===== src/rtl/lsu_pkg.sv =====
// Shared types, funct3 size codes and byte-lane helpers for the load/store unit.
package lsu_pkg;

  typedef enum logic [1:0] {
    IDLE = 2'd0,
    REQ  = 2'd1,
    DONE = 2'd2
  } state_t;

  localparam logic [2:0] SZ_B  = 3'b000;
  localparam logic [2:0] SZ_H  = 3'b001;
  localparam logic [2:0] SZ_W  = 3'b010;
  localparam logic [2:0] SZ_BU = 3'b100;
  localparam logic [2:0] SZ_HU = 3'b101;

  localparam logic [31:0] TIMEOUT_DATA = 32'hDEAD_BEEF;

  function automatic logic [3:0] be_gen(input logic [2:0] size, input logic [1:0] lane);
    logic [3:0] be;
    case (size)
      SZ_B, SZ_BU: be = 4'b0001 << lane;
      SZ_H, SZ_HU: be = 4'b0011 << {lane[1], 1'b0};
      SZ_W:        be = 4'b1111;
      default:     be = 4'b0000;
    endcase
    return be;
  endfunction

  // Unsigned sizes only make sense for loads; everything else must be naturally aligned.
  function automatic logic access_ok(input logic [2:0] size, input logic [1:0] lane,
                                     input logic we);
    logic ok;
    case (size)
      SZ_B:    ok = 1'b1;
      SZ_BU:   ok = !we;
      SZ_H:    ok = !lane[0];
      SZ_HU:   ok = !we && !lane[0];
      SZ_W:    ok = (lane == 2'b00);
      default: ok = 1'b0;
    endcase
    return ok;
  endfunction

  function automatic logic [31:0] wdata_gen(input logic [2:0] size, input logic [31:0] d);
    logic [31:0] w;
    case (size)
      SZ_B:    w = {4{d[7:0]}};
      SZ_H:    w = {2{d[15:0]}};
      default: w = d;
    endcase
    return w;
  endfunction

endpackage


===== src/rtl/lsu_if.sv =====
// Data-bus interface between the load/store unit (master) and data memory (slave).
// Handshake: master raises req with we/addr/be/wdata stable and holds them until the slave
// returns ack for exactly one cycle; rdata is valid only in that ack cycle.
interface lsu_bus_if #(
  parameter int ADDR_W = 32
) ();
  logic              req;
  logic              we;
  logic [ADDR_W-1:0] addr;
  logic [3:0]        be;
  logic [31:0]       wdata;
  logic              ack;
  logic [31:0]       rdata;

  modport master (output req, we, addr, be, wdata, input ack, rdata);
  modport slave  (input req, we, addr, be, wdata, output ack, rdata);
endinterface


===== src/rtl/lsu_extend.sv =====
// Load-data formatter: selects the addressed lane of the bus word and sign/zero-extends it.
module lsu_extend
  import lsu_pkg::*;
(
  input  logic [31:0] rdata,
  input  logic [1:0]  lane,
  input  logic [2:0]  size,
  output logic [31:0] ext
);

  logic [7:0]  b;
  logic [15:0] h;

  always_comb begin
    case (lane)
      2'd0:    b = rdata[7:0];
      2'd1:    b = rdata[15:8];
      2'd2:    b = rdata[23:16];
      default: b = rdata[31:24];
    endcase
    h = lane[1] ? rdata[31:16] : rdata[15:0];
    case (size)
      SZ_B:    ext = {{24{b[7]}}, b};
      SZ_BU:   ext = {24'd0, b};
      SZ_H:    ext = {{16{h[15]}}, h};
      SZ_HU:   ext = {16'd0, h};
      default: ext = rdata;
    endcase
  end

endmodule


===== src/rtl/load_store_unit.sv =====
// Load/store unit: one valid/ack bus transaction per instruction, stalling the core via mem_wait.
// Optional REQ-phase watchdog with abort pulse is enabled by defining LSU_TIMEOUT_EN.
module load_store_unit
  import lsu_pkg::*;
#(
  parameter int ADDR_W = 32
`ifdef LSU_TIMEOUT_EN
  , parameter int TIMEOUT_CYCLES = 255
`endif
) (
  input  logic              clk,
  input  logic              reset_n,
  input  logic              ld_req,
  input  logic              st_req,
  input  logic [2:0]        size,
  input  logic [ADDR_W-1:0] addr,
  input  logic [31:0]       st_data,
  output logic              mem_wait,
  output logic [31:0]       ld_data,
  output logic              misalign,
`ifdef LSU_TIMEOUT_EN
  output logic              timeout,
`endif
  output state_t            dbg_state,
  lsu_bus_if.master         bus
);

  state_t      state, next_state;
  logic        req, legal, expire;
  logic [1:0]  a_lane;
  logic [2:0]  a_size;
  logic [31:0] ext_data;

`ifdef LSU_TIMEOUT_EN
  localparam int CNT_W = ($clog2(TIMEOUT_CYCLES) > 8) ? $clog2(TIMEOUT_CYCLES) : 8;
  logic [CNT_W-1:0] cnt;
  assign expire = (cnt == CNT_W'(TIMEOUT_CYCLES - 1));
`else
  assign expire = 1'b0;
`endif

  // Store wins when both strobes are up, so st_req alone decides the direction.
  assign req       = ld_req | st_req;
  assign legal     = access_ok(size, addr[1:0], st_req);
  assign mem_wait  = ((state == IDLE) && req) || (state == REQ);
  assign bus.req   = (state == REQ);
  assign dbg_state = state;

  lsu_extend u_extend (
    .rdata (bus.rdata),
    .lane  (a_lane),
    .size  (a_size),
    .ext   (ext_data)
  );

  always_comb begin
    next_state = state;
    case (state)
      IDLE:    if (req) next_state = legal ? REQ : DONE;
      REQ:     if (bus.ack || expire) next_state = DONE;
      DONE:    next_state = IDLE;
      default: next_state = IDLE;
    endcase
  end

  always_ff @(posedge clk or negedge reset_n) begin
    if (!reset_n) state <= IDLE;
    else          state <= next_state;
  end

  always_ff @(posedge clk or negedge reset_n) begin
    if (!reset_n) begin
      bus.we    <= 1'b0;
      bus.addr  <= '0;
      bus.be    <= 4'b0000;
      bus.wdata <= 32'd0;
      a_lane    <= 2'b00;
      a_size    <= 3'b000;
      ld_data   <= 32'd0;
      misalign  <= 1'b0;
`ifdef LSU_TIMEOUT_EN
      timeout   <= 1'b0;
      cnt       <= '0;
`endif
    end else begin
      misalign <= 1'b0;
      if ((state == IDLE) && req) begin
        if (legal) begin
          bus.we    <= st_req;
          bus.addr  <= {addr[ADDR_W-1:2], 2'b00};
          bus.be    <= be_gen(size, addr[1:0]);
          bus.wdata <= wdata_gen(size, st_data);
          a_lane    <= addr[1:0];
          a_size    <= size;
        end else begin
          misalign <= 1'b1;
          ld_data  <= 32'd0;
        end
      end
      if ((state == REQ) && bus.ack && !bus.we) ld_data <= ext_data;
`ifdef LSU_TIMEOUT_EN
      // An ack in the final watchdog cycle still completes the access normally.
      timeout <= 1'b0;
      if (state != REQ) begin
        cnt <= '0;
      end else if (!bus.ack) begin
        if (expire) begin
          timeout <= 1'b1;
          ld_data <= TIMEOUT_DATA;
        end else begin
          cnt <= cnt + CNT_W'(1);
        end
      end
`endif
    end
  end

endmodule


===== src/flat_wrapper.sv =====
// flat-port wrapper written by rule: the top's interface ports become plain ports
module load_store_unit_flat import lsu_pkg::*;
#(
  parameter int ADDR_W = 32

)
  (clk, reset_n, ld_req, st_req, size, addr, st_data, mem_wait, ld_data, misalign, dbg_state, bus_req, bus_we, bus_addr, bus_be, bus_wdata, bus_ack, bus_rdata);
  lsu_bus_if #(.ADDR_W(ADDR_W)) bus_i ();
  input  logic clk;
  input  logic reset_n;
  input  logic ld_req;
  input  logic st_req;
  input  logic [2:0] size;
  input  logic [ADDR_W-1:0] addr;
  input  logic [31:0] st_data;
  output logic mem_wait;
  output logic [31:0] ld_data;
  output logic misalign;
  output state_t dbg_state;
  output wire logic [$bits(bus_i.req)-1:0] bus_req;
  output wire logic [$bits(bus_i.we)-1:0] bus_we;
  output wire logic [$bits(bus_i.addr)-1:0] bus_addr;
  output wire logic [$bits(bus_i.be)-1:0] bus_be;
  output wire logic [$bits(bus_i.wdata)-1:0] bus_wdata;
  input wire logic [$bits(bus_i.ack)-1:0] bus_ack;
  input wire logic [$bits(bus_i.rdata)-1:0] bus_rdata;
  assign bus_req = bus_i.req;
  assign bus_we = bus_i.we;
  assign bus_addr = bus_i.addr;
  assign bus_be = bus_i.be;
  assign bus_wdata = bus_i.wdata;
  assign bus_i.ack = bus_ack;
  assign bus_i.rdata = bus_rdata;
  load_store_unit #(.ADDR_W(ADDR_W)) u_core (.clk(clk), .reset_n(reset_n), .ld_req(ld_req), .st_req(st_req), .size(size), .addr(addr), .st_data(st_data), .mem_wait(mem_wait), .ld_data(ld_data), .misalign(misalign), .dbg_state(dbg_state), .bus(bus_i));
endmodule

===== config.mk =====
export PLATFORM = asap7
export DESIGN_NAME = load_store_unit_flat
export DESIGN_NICKNAME = d
export VERILOG_FILES = /design/src/rtl/lsu_pkg.sv /design/src/rtl/lsu_if.sv /design/src/rtl/lsu_extend.sv /design/src/rtl/load_store_unit.sv /design/src/flat_wrapper.sv
export SDC_FILE = /design/constraint.sdc
export NUM_CORES = 1
export LEC_CHECK = 0
export CAP_MARGIN = 20
export CORE_ASPECT_RATIO = 0.7
export CORE_MARGIN = 1
export CORE_UTILIZATION = 63
export CORNER = WC
export DETAILED_ROUTE_END_ITERATION = 8
export DONT_BUFFER_PORTS = 1
export GPL_TIMING_DRIVEN = 0
export PLACE_DENSITY = 0.87
export SLEW_MARGIN = 5
export SYNTH_ARGS = -nofsm -noshare
export SYNTH_HDL_FRONTEND = slang
export SYNTH_SLANG_ARGS = --single-unit

===== constraint.sdc =====
# times in ps, capacitances in fF
create_clock -name clk -period 520 [get_ports clk]
set_input_delay 78 -clock clk [delete_from_list [all_inputs] [get_ports clk]]
set_output_delay 78 -clock clk [all_outputs]
set_load 2 [all_outputs]

==> results.cfg, run 1 <==
[power]
fin_total_pwr_mw = 0.805
ir_drop_mv = 2.18
powerDensity_nw_per_um2 = 8490
p_leak_nw = 852

[global_route]
grt_max_degree = 108
grt_pass1_wl_um = 3080
grt-ovfl-total = 0
grt_pass1_vias = 5908
grtUsageTotal_pct = 13.4

[routing]
vias = 6502
routed_wl_um = 2030
drt-m2-wl_um = 592
drtIter0Drc = 234
antenna_left = 0
wl_m3_um = 862
drc_errors = 0
dr.pass1.iters = 4
dr_wl_m4_um = 425
post_drt_via_cell_ratio = 7.63
wl_per_cell_um = 2.39

[worst_setup_path]
required_ps = 442
rrSetupSlack_ps = 27
critPathArrivalTime_ps = 428
start_kind = flip-flop
crit_path_max_fanout = 10
crit_path_end_kind = output port
r2r_cells = 8
setup.worst_path.class = flip-flop to output port
crit_start = u_core.dbg_state[1]
r2r-end = u_core.ld_data[29]
timing.rr.start = u_core.dbg_state[0]

[placement]
io_buffers = 0
place_congestion = 0.600
place_hpwl_um = 1540
pre_cts_slack_ps = 48.7
place_inst = 775

[synthesis]
synth-compound-area-share_pct = 25.2
postSynthAreaPerCell_um2 = 0.137
ys_types = 29
synth_xor_area_share_pct = 0
synth_ff_type = DFFASRHQNx1
yosys-top-cells-count = 129 x INVx1, 107 x DFFASRHQNx1, 73 x AO21x1
synth.top_cell.area_share_pct = 49.6
syn_area_um2 = 81.9
synth-simple-area-share_pct = 13.4
yosys-top-cells-area = DFFASRHQNx1 50%, AO21x1 7.8%, INVx1 6.9%, AND3x1 5.3%, OA211x2 5.3%
async_reset_ff_share_pct = 100
ys_ff_latch = 107
synth_comb_area_leader = compound AO/OA/AOI/OAI gates
yosysMostFrequentCell = INVx1
yosysWarnings = 1
synth_largest_area_cell = DFFASRHQNx1
synthAdderAreaFrac_pct = 0
synthCells = 598
synth_seq_area_share_pct = 49.6

[sta]
period_share_pct = 97.3
final.setup.worst_slack_ps = 13.8
maxSlewHeadroom_pct = 13.0
skew_ps = 7.32
setup_viol = 0
max_freq_mhz = 1980
rsz0062_at_grt = false
period_needed_ps = 506
tns_ps = 0
drv_slew = 0
finalHoldViolCount = 0
worst_pin_slew_ps = 278

[outcome]
outcome = completed

[clock_tree]
clk_pin_slew_ps = 48
ctsLongestPathBuffers = 2
root_buffer = BUFx4
cts_sinks = 107
htree_levels = 3
cts_buffers = 9
cts_tree = built
clock_latency_ps = 97

[min_path]
hold_path.class = input pin to flip-flop
whs_path_depth = 3
min_to = u_core.ld_data[11]
min-delay-start = bus_rdata[11]

[floorplanning]
row_count = 35
core_um2 = 128
die_y_um = 11.5
num_io_pins = 210
initial_core_util_pct = 63.9
fp.dieArea_um2 = 180
die_w_um = 15.6

[finish]
fin_cells = 852
fillers = 643
finalNetCount = 882
drive_gt1_share_pct = 27.9
diodes = 0
area_growth_pct = 15.9

[job]
max-cap-violations = 0
-- report_power, final --
group	switching [mW]	leakage [nW]	internal [mW]	total (mW)
Combinational	0.225	584	0.148	0.374
Sequential	0.0356	240	0.295	0.331
Clock	0.0646	28.4	0.0354	0.100
Total	0.325	852	0.479	0.805
-- how the worst max path moves through the flow --
stage                          to  slack, ps  cells past startpoint
3_3_place_gp   u_core.ld_data[29]         55                      6
5_1_grt                  mem_wait          2                      4
4_1_cts                  mem_wait          2                      4
3_5_place_dp   u_core.ld_data[21]         49                      6
6_report                 mem_wait         14                      4
2_1_floorplan  u_core.ld_data[21]         81                      6
-- placed cells by master, fill, tap and decap left out --
cell type	netlist	routed
AO21x1	73	73
INVx2	2	2
BUFx3	5	5
AO32x1	7	7
OAI22x1	9	9
OA21x2	13	13
AND3x1	50	50
BUFx4	0	9
NAND2x1	28	28
BUFx4f	1	1
TIELOx1	1	2
BUFx2	43	104
AO221x1	9	9
TIEHIx1	1	107
AOI21x1	20	20
OR3x1	12	12
OA211x2	37	37
BUFx8	0	2
INVx6	0	2
INVx5	0	1
OR2x2	8	8
NAND2x2	3	3
INVx8	0	1
OAI21x1	3	3
INVx1	129	129
BUFx6f	1	1
AND2x4	1	1
OR5x1	1	1
OR4x1	3	3
AND2x2	12	12
AO222x2	5	5
INVx4	0	1
NOR2x1	4	4
DFFASRHQNx1	107	107
AO221x2	10	10
-- area by class of cell --
type                       instances  area [um2]  area share [%]
clock inverter                     5       0.569           0.599
buffer                            50        3.83            4.04
multi-input combinational        308        31.6            33.3
clock buffer                      10        1.09            1.15
tie                              109        4.77            5.03
sequential                       107        40.6            42.8
timing repair buffer              62        4.62            4.87
tap                               70        2.04            2.15
inverter                         131        5.76            6.07
-- per-layer routing --
metal | global-route usage, % | share of wire, % | vias to the layer above
M1 | - | - | 2234
M2 | 29.5 | 29 | 3321
M3 | 23.9 | 42 | 804
M4 | 7.69 | 21 | 143
M5 | 5.87 | 7.6 | 0
M6 | 0 | 0 | 0
M7 | 0 | 0 | -
-- worst max-delay path: stages, from the launching register on --
cell,delay [ps]
DFFASRHQNx1,98
OA211x2,76
BUFx2,53
BUFx2,54
AO21x1,51
-- state kept, by name (all words and copies together), names as in the netlist --
register and cells:
u_core.bus.addr 30, u_core.bus.we 1, u_core.bus.be 4, u_core.a_lane 2
u_core.dbg_state 2, u_core.misalign 1, u_core.bus.wdata 32, u_core.a_size 3
u_core.ld_data 32
-- cell families after synthesis --
logic type | after synthesis
flops | 107
compound gates | 186
buf+inv | 181
other cells | 2
simple gates | 122
-- what timing repair did --
action / 4_1_cts / 5_1_grt
setup buffers: 1 / 1
hold endpoints to repair: 165 / 5
setup endpoints to repair: 1 / 1
hold buffers: 59 / 1
-- through the flow --
stage	util [%]	hold slack, ps	area [um2]
after global placement	69.2	52.7	88.6
after CTS	73.9	3.00	94.7
after floorplan	-	49.8	86.5
final	74.1	6.22	94.9
after global routing	74.1	1.50	94.9
after detailed placement	69.2	52.0	88.6
(Power assumes the default switching activity.)
==> run 2, diff against run 1 <==
--- a/config.mk
+++ b/config.mk
@@ -6,14 +6,17 @@
 export NUM_CORES = 1
 export LEC_CHECK = 0
 export CAP_MARGIN = 20
+export CELL_PAD_IN_SITES_DETAIL_PLACEMENT = 1
+export CELL_PAD_IN_SITES_GLOBAL_PLACEMENT = 2
 export CORE_ASPECT_RATIO = 0.7
 export CORE_MARGIN = 1
-export CORE_UTILIZATION = 63
+export CORE_UTILIZATION = 40
 export CORNER = WC
 export DETAILED_ROUTE_END_ITERATION = 8
 export DONT_BUFFER_PORTS = 1
 export GPL_TIMING_DRIVEN = 0
-export PLACE_DENSITY = 0.87
+export PLACE_DENSITY = 0.88
+export SKIP_CTS_REPAIR_TIMING = 1
 export SLEW_MARGIN = 5
 export SYNTH_ARGS = -nofsm -noshare
 export SYNTH_HDL_FRONTEND = slang
==> results.cfg, run 2 (same netlist as run 1, synthesis figures left out) <==
[finish]
layout_common_cells = 129 x INVx1, 111 x BUFx2, 107 x DFFASRHQNx1, 107 x TIEHIx1, 73 x AO21x1
area_growth_pct = 17.4
diodes = 0
fin_area_um2 = 96.1
drive_gt1_share_pct = 28.5
fin_cells = 877
reg_top3 = u_core.bus.wdata x32, u_core.ld_data x32, u_core.bus.addr x30
utilization_pct = 47.4
finalNetCount = 888
layout_commonest_cell = INVx1

[clock_tree]
clk_pin_slew_ps = 49
root_buffer = BUFx4
ctsLongestPathBuffers = 2
cts_buffers = 9
cts_sinks = 107
htree_levels = 3
clock_latency_ps = 101
cts_tree = built

[job]
max-cap-violations = 0

[worst_setup_path]
required_ps = 442
setup.worst_path.class = flip-flop to output port
crit_path_end_kind = output port
start_kind = flip-flop
critPathArrivalTime_ps = 414
rrSetupSlack_ps = 34
crit_path_max_fanout = 19

[routing]
antenna_left = 0
drc_errors = 0
drt-m2-wl_um = 823
vias = 6531
dr_wl_m4_um = 373
dr.pass1.iters = 5
drtIter0Drc = 206
routed_wl_um = 2340
wl_m3_um = 976
wl_per_cell_um = 2.67
post_drt_via_cell_ratio = 7.45

[power]
swShare_pct = 40.8
powerDensity_nw_per_um2 = 8460
p_switching_mw = 0.332
ir_drop_mv = 1.93
combinationalPowerShare_pct = 46.3
p_seq_share_pct = 40.7
fin_total_pwr_mw = 0.813
clock_power_share_pct = 13.0
p_leak_nw = 858
p_int_mw = 0.480

[placement]
place_inst = 793
io_buffers = 0
pre_cts_slack_ps = 46.7
place_congestion = 0.585
place_hpwl_um = 1760
dpl_cell_area_um2 = 89.1

[sta]
period_share_pct = 94.6
final.setup.worst_slack_ps = 27.9
worst_pin_slew_ps = 243
rsz0062_at_grt = false
hold_slack_ps = -4.02
period_needed_ps = 492
skew_ps = 7.77
finalHoldViolCount = 7
max_freq_mhz = 2030
maxSlewHeadroom_pct = 24.2
drv_slew = 0
setup_viol = 0

[global_route]
grt_pass1_vias = 5785
grt-ovfl-total = 0
grt_max_degree = 108
grtUsageTotal_pct = 9.95
grt_pass1_wl_um = 3270

[floorplanning]
fp.dieArea_um2 = 267
num_io_pins = 210
initial_core_util_pct = 40.4
die_w_um = 19.1
core_um2 = 203
die_y_um = 14.0
row_count = 44

[outcome]
outcome = finished, violations left
violations = hold timing

[min_path]
hold_path.class = input pin to async pin
==> run 2: cell count changes in the layout (fill, tap and decap cells not counted) <==
cell          previous run  this run
BUFx2                  104       111
CKINVDCx6p67             0         1
INVx4                    1         0
INVx5                    1         3
INVx6                    2         1
INVx8                    1         0
==> run 2: worst paths after layout <==
path | startpoint | end | cells past startpoint
min reg2reg | u_core.bus.be[3] | u_core.bus.be[3] | 1
max | u_core.dbg_state[0] | mem_wait | 3
max reg2reg | u_core.a_lane[1] | u_core.ld_data[23] | 6
min in group clk | st_data[4] | u_core.bus.wdata[12] | 3
min | reset_n | u_core.ld_data[19] | 1
max in group asynchronous | reset_n | u_core.bus.addr[10] | 1
==> run 2: metal layers <==
layer	vias up	share of wire [%]	GRT usage, %
M1	2247	-	-
M2	3543	35	22.7
M3	577	42	16.6
M4	162	16	5.63
M5	2	7.3	4.73
M6	0	0	0
M7	-	0	0
==> run 2: per-stage QoR <==
step                      hold slack (ps)  TNS (ps)
after floorplan                      49.8         0
after global placement               52.7         0
after detailed placement             52.8         0
after CTS                           -64.5     -34.9
after global routing                -4.58         0
final                               -4.02         0
==> run 2: critical path, stage by stage, from the launching register on <==
cell         delay (ps)
DFFASRHQNx1         108
OA211x2              80
BUFx2                68
AO21x1               55
==> run 2: cell type report <==
class,count,area [um2]
Fill cell,1392,107
Sequential cell,107,40.6
Multi-Input combinational cell,308,31.6
Inverter,131,5.76
Timing Repair Buffer,69,5.13
Tie cell,109,4.77
Buffer,49,3.76
Tap cell,88,2.57
Clock buffer,11,1.17
Clock inverter,5,0.773
==> run 2: power by group through the flow <==
stage / clock, mW / combinational (mW) / sequential, mW
after detailed placement: 0 / 0.363 / 0.338
after floorplan: 0 / 0.315 / 0.332
final: 0.106 / 0.376 / 0.331
after CTS: 0.107 / 0.364 / 0.332
after global placement: 0 / 0.357 / 0.336
after global routing: 0.112 / 0.396 / 0.336
==> run 3, diff against run 2 <==
--- a/config.mk
+++ b/config.mk
@@ -5,17 +5,16 @@
 export SDC_FILE = /design/constraint.sdc
 export NUM_CORES = 1
 export LEC_CHECK = 0
-export CAP_MARGIN = 20
 export CELL_PAD_IN_SITES_DETAIL_PLACEMENT = 1
 export CELL_PAD_IN_SITES_GLOBAL_PLACEMENT = 2
 export CORE_ASPECT_RATIO = 0.7
 export CORE_MARGIN = 1
-export CORE_UTILIZATION = 40
+export CORE_UTILIZATION = 25
 export CORNER = WC
 export DETAILED_ROUTE_END_ITERATION = 8
 export DONT_BUFFER_PORTS = 1
 export GPL_TIMING_DRIVEN = 0
-export PLACE_DENSITY = 0.88
+export PLACE_DENSITY_LB_ADDON = 0.1
 export SKIP_CTS_REPAIR_TIMING = 1
 export SLEW_MARGIN = 5
 export SYNTH_ARGS = -nofsm -noshare
==> results.cfg, run 3 (same netlist as run 1, synthesis figures left out) <==
[sta]
maxSlewHeadroom_pct = 27.7
worst_pin_slew_ps = 231
finalHoldViolCount = 0
drv_slew = 0
setup_viol = 0
period_needed_ps = 504
max_freq_mhz = 1990
hold_slack_ps = 7.19
rsz0062_at_grt = false
period_share_pct = 96.8
skew_ps = 5.06

[finish]
fillers = 1721
finalNetCount = 822
fin_area_um2 = 92.3
drive_gt1_share_pct = 21.8
layout_commonest_cell = INVx1
utilization_pct = 28.8
diodes = 0
reg_top3 = u_core.bus.wdata x32, u_core.ld_data x32, u_core.bus.addr x30
area_growth_pct = 12.7
layout_common_cells = 129 x INVx1, 107 x DFFASRHQNx1, 107 x TIEHIx1

[worst_setup_path]
slowest_stage = DFFASRHQNx1
r2r-end = u_core.ld_data[22]
setup.worst_path.class = flip-flop to flip-flop
r2r_cells = 7
timing.rr.start = u_core.dbg_state[0]
critPathBufInv = 3
worstPathCellList = INVx2, AND3x1, BUFx2, NAND2x2, AOI21x1, BUFx6f, AO221x2
start_kind = flip-flop
crit_family = buffers and inverters
rrSetupSlack_ps = 16
required_ps = 572
crit_path_end_kind = flip-flop
crit_path_max_fanout = 10
slowest_delay_ps = 100
critPathArrivalTime_ps = 555

[placement]
place_hpwl_um = 2000
dpl_cell_area_um2 = 89.7
io_buffers = 0
place_congestion = 0.560

[min_path]
whs_path_depth = 2
hold_path.class = input pin to flip-flop
min_to = u_core.dbg_state[0]
min-delay-start = bus_ack

[clock_tree]
clock_latency_ps = 81
cts_buffers = 9
htree_levels = 3
root_buffer = BUFx8
cts_sinks = 107
clk_pin_slew_ps = 29
ctsLongestPathBuffers = 2
cts_tree = built

[routing]
wl_per_cell_um = 3.10
dr.pass1.iters = 4
routed_wl_um = 2570
drtIter0Drc = 151
antenna_left = 0
post_drt_via_cell_ratio = 7.36
drc_errors = 0
vias = 6116

[global_route]
grt-ovfl-total = 0
grt_max_degree = 108
grtUsageTotal_pct = 7.54
grt_pass1_wl_um = 3680
grt_pass1_vias = 5685

[job]
max-cap-violations = 0

[floorplanning]
row_count = 55
die_w_um = 23.6
initial_core_util_pct = 25.5
core_um2 = 321
fp.dieArea_um2 = 405
die_y_um = 17.1
num_io_pins = 210

[power]
p_leak_nw = 810
ir_drop_mv = 2.46
powerDensity_nw_per_um2 = 9000

[outcome]
outcome = completed
[run 3: cell count changes in the layout (fill, tap and decap cells not counted), sizes merged]
| cell | previous run | this run |
|---|---|---|
| BUF | 129 | 65 |
| CKINVDC | 1 | 0 |
| INV | 135 | 132 |
[run 3: worst register-to-register path: stages (launching register included)]
cell and delay, ps:
DFFASRHQNx1 100, INVx2 36, AND3x1 53, BUFx2 60, NAND2x2 62, AOI21x1 77, BUFx6f 52, AO221x2 35
[run 3: area by class of cell]
cell class	count	area, um2	share of cell area, %
Sequential cell	107	40.6	44.0
Clock buffer	13	2.20	2.39
Inverter	131	5.76	6.24
Clock inverter	1	0.0875	0.0948
Tie cell	109	4.77	5.17
Multi-Input combinational cell	308	31.6	34.3
Timing Repair Buffer	2	0.248	0.269
Buffer	50	3.83	4.16
Tap cell	110	3.21	3.48
[run 3: power breakdown]
part	internal, mW	switching, mW	total, mW
registers	0.297	0.0355	0.332
logic	0.144	0.226	0.370
clock network	0.0647	0.0631	0.128
[run 3: worst max path at each step]
| stage | from | cells past startpoint | to |
|---|---|---|---|
| after global routing | u_core.dbg_state[0] | 4 | mem_wait |
| after detailed placement | u_core.dbg_state[0] | 7 | u_core.ld_data[22] |
| final | u_core.dbg_state[0] | 7 | u_core.ld_data[22] |
| after floorplan | u_core.a_lane[1] | 6 | u_core.ld_data[21] |
| after CTS | u_core.dbg_state[1] | 4 | mem_wait |
| after global placement | u_core.dbg_state[0] | 7 | u_core.ld_data[25] |
[run 3: routing by layer]
| layer | vias to the layer above | track usage, % | wire length, um |
|---|---|---|---|
| M1 | 2113 | - | - |
| M2 | 3436 | 18.0 | 1110 |
| M3 | 415 | 12.3 | 1010 |
| M4 | 152 | 4.00 | 268 |
| M5 | 0 | 3.38 | 184 |
| M6 | 0 | 0 | 0 |
| M7 | - | 0 | 0 |
[run 3: through the flow]
step | setup TNS, ps | worst slack [ps] | power (mW) | cells
global placement | 0 | 35.9 | 0.703 | 815
CTS | -18.0 | -18.0 | 0.837 | 829
global route | 0 | 1.31 | 0.868 | 831
detailed placement | 0 | 29.4 | 0.708 | 815
finish | 0 | 16.4 | 0.830 | 831
floorplan | 0 | 81.2 | 0.647 | 705
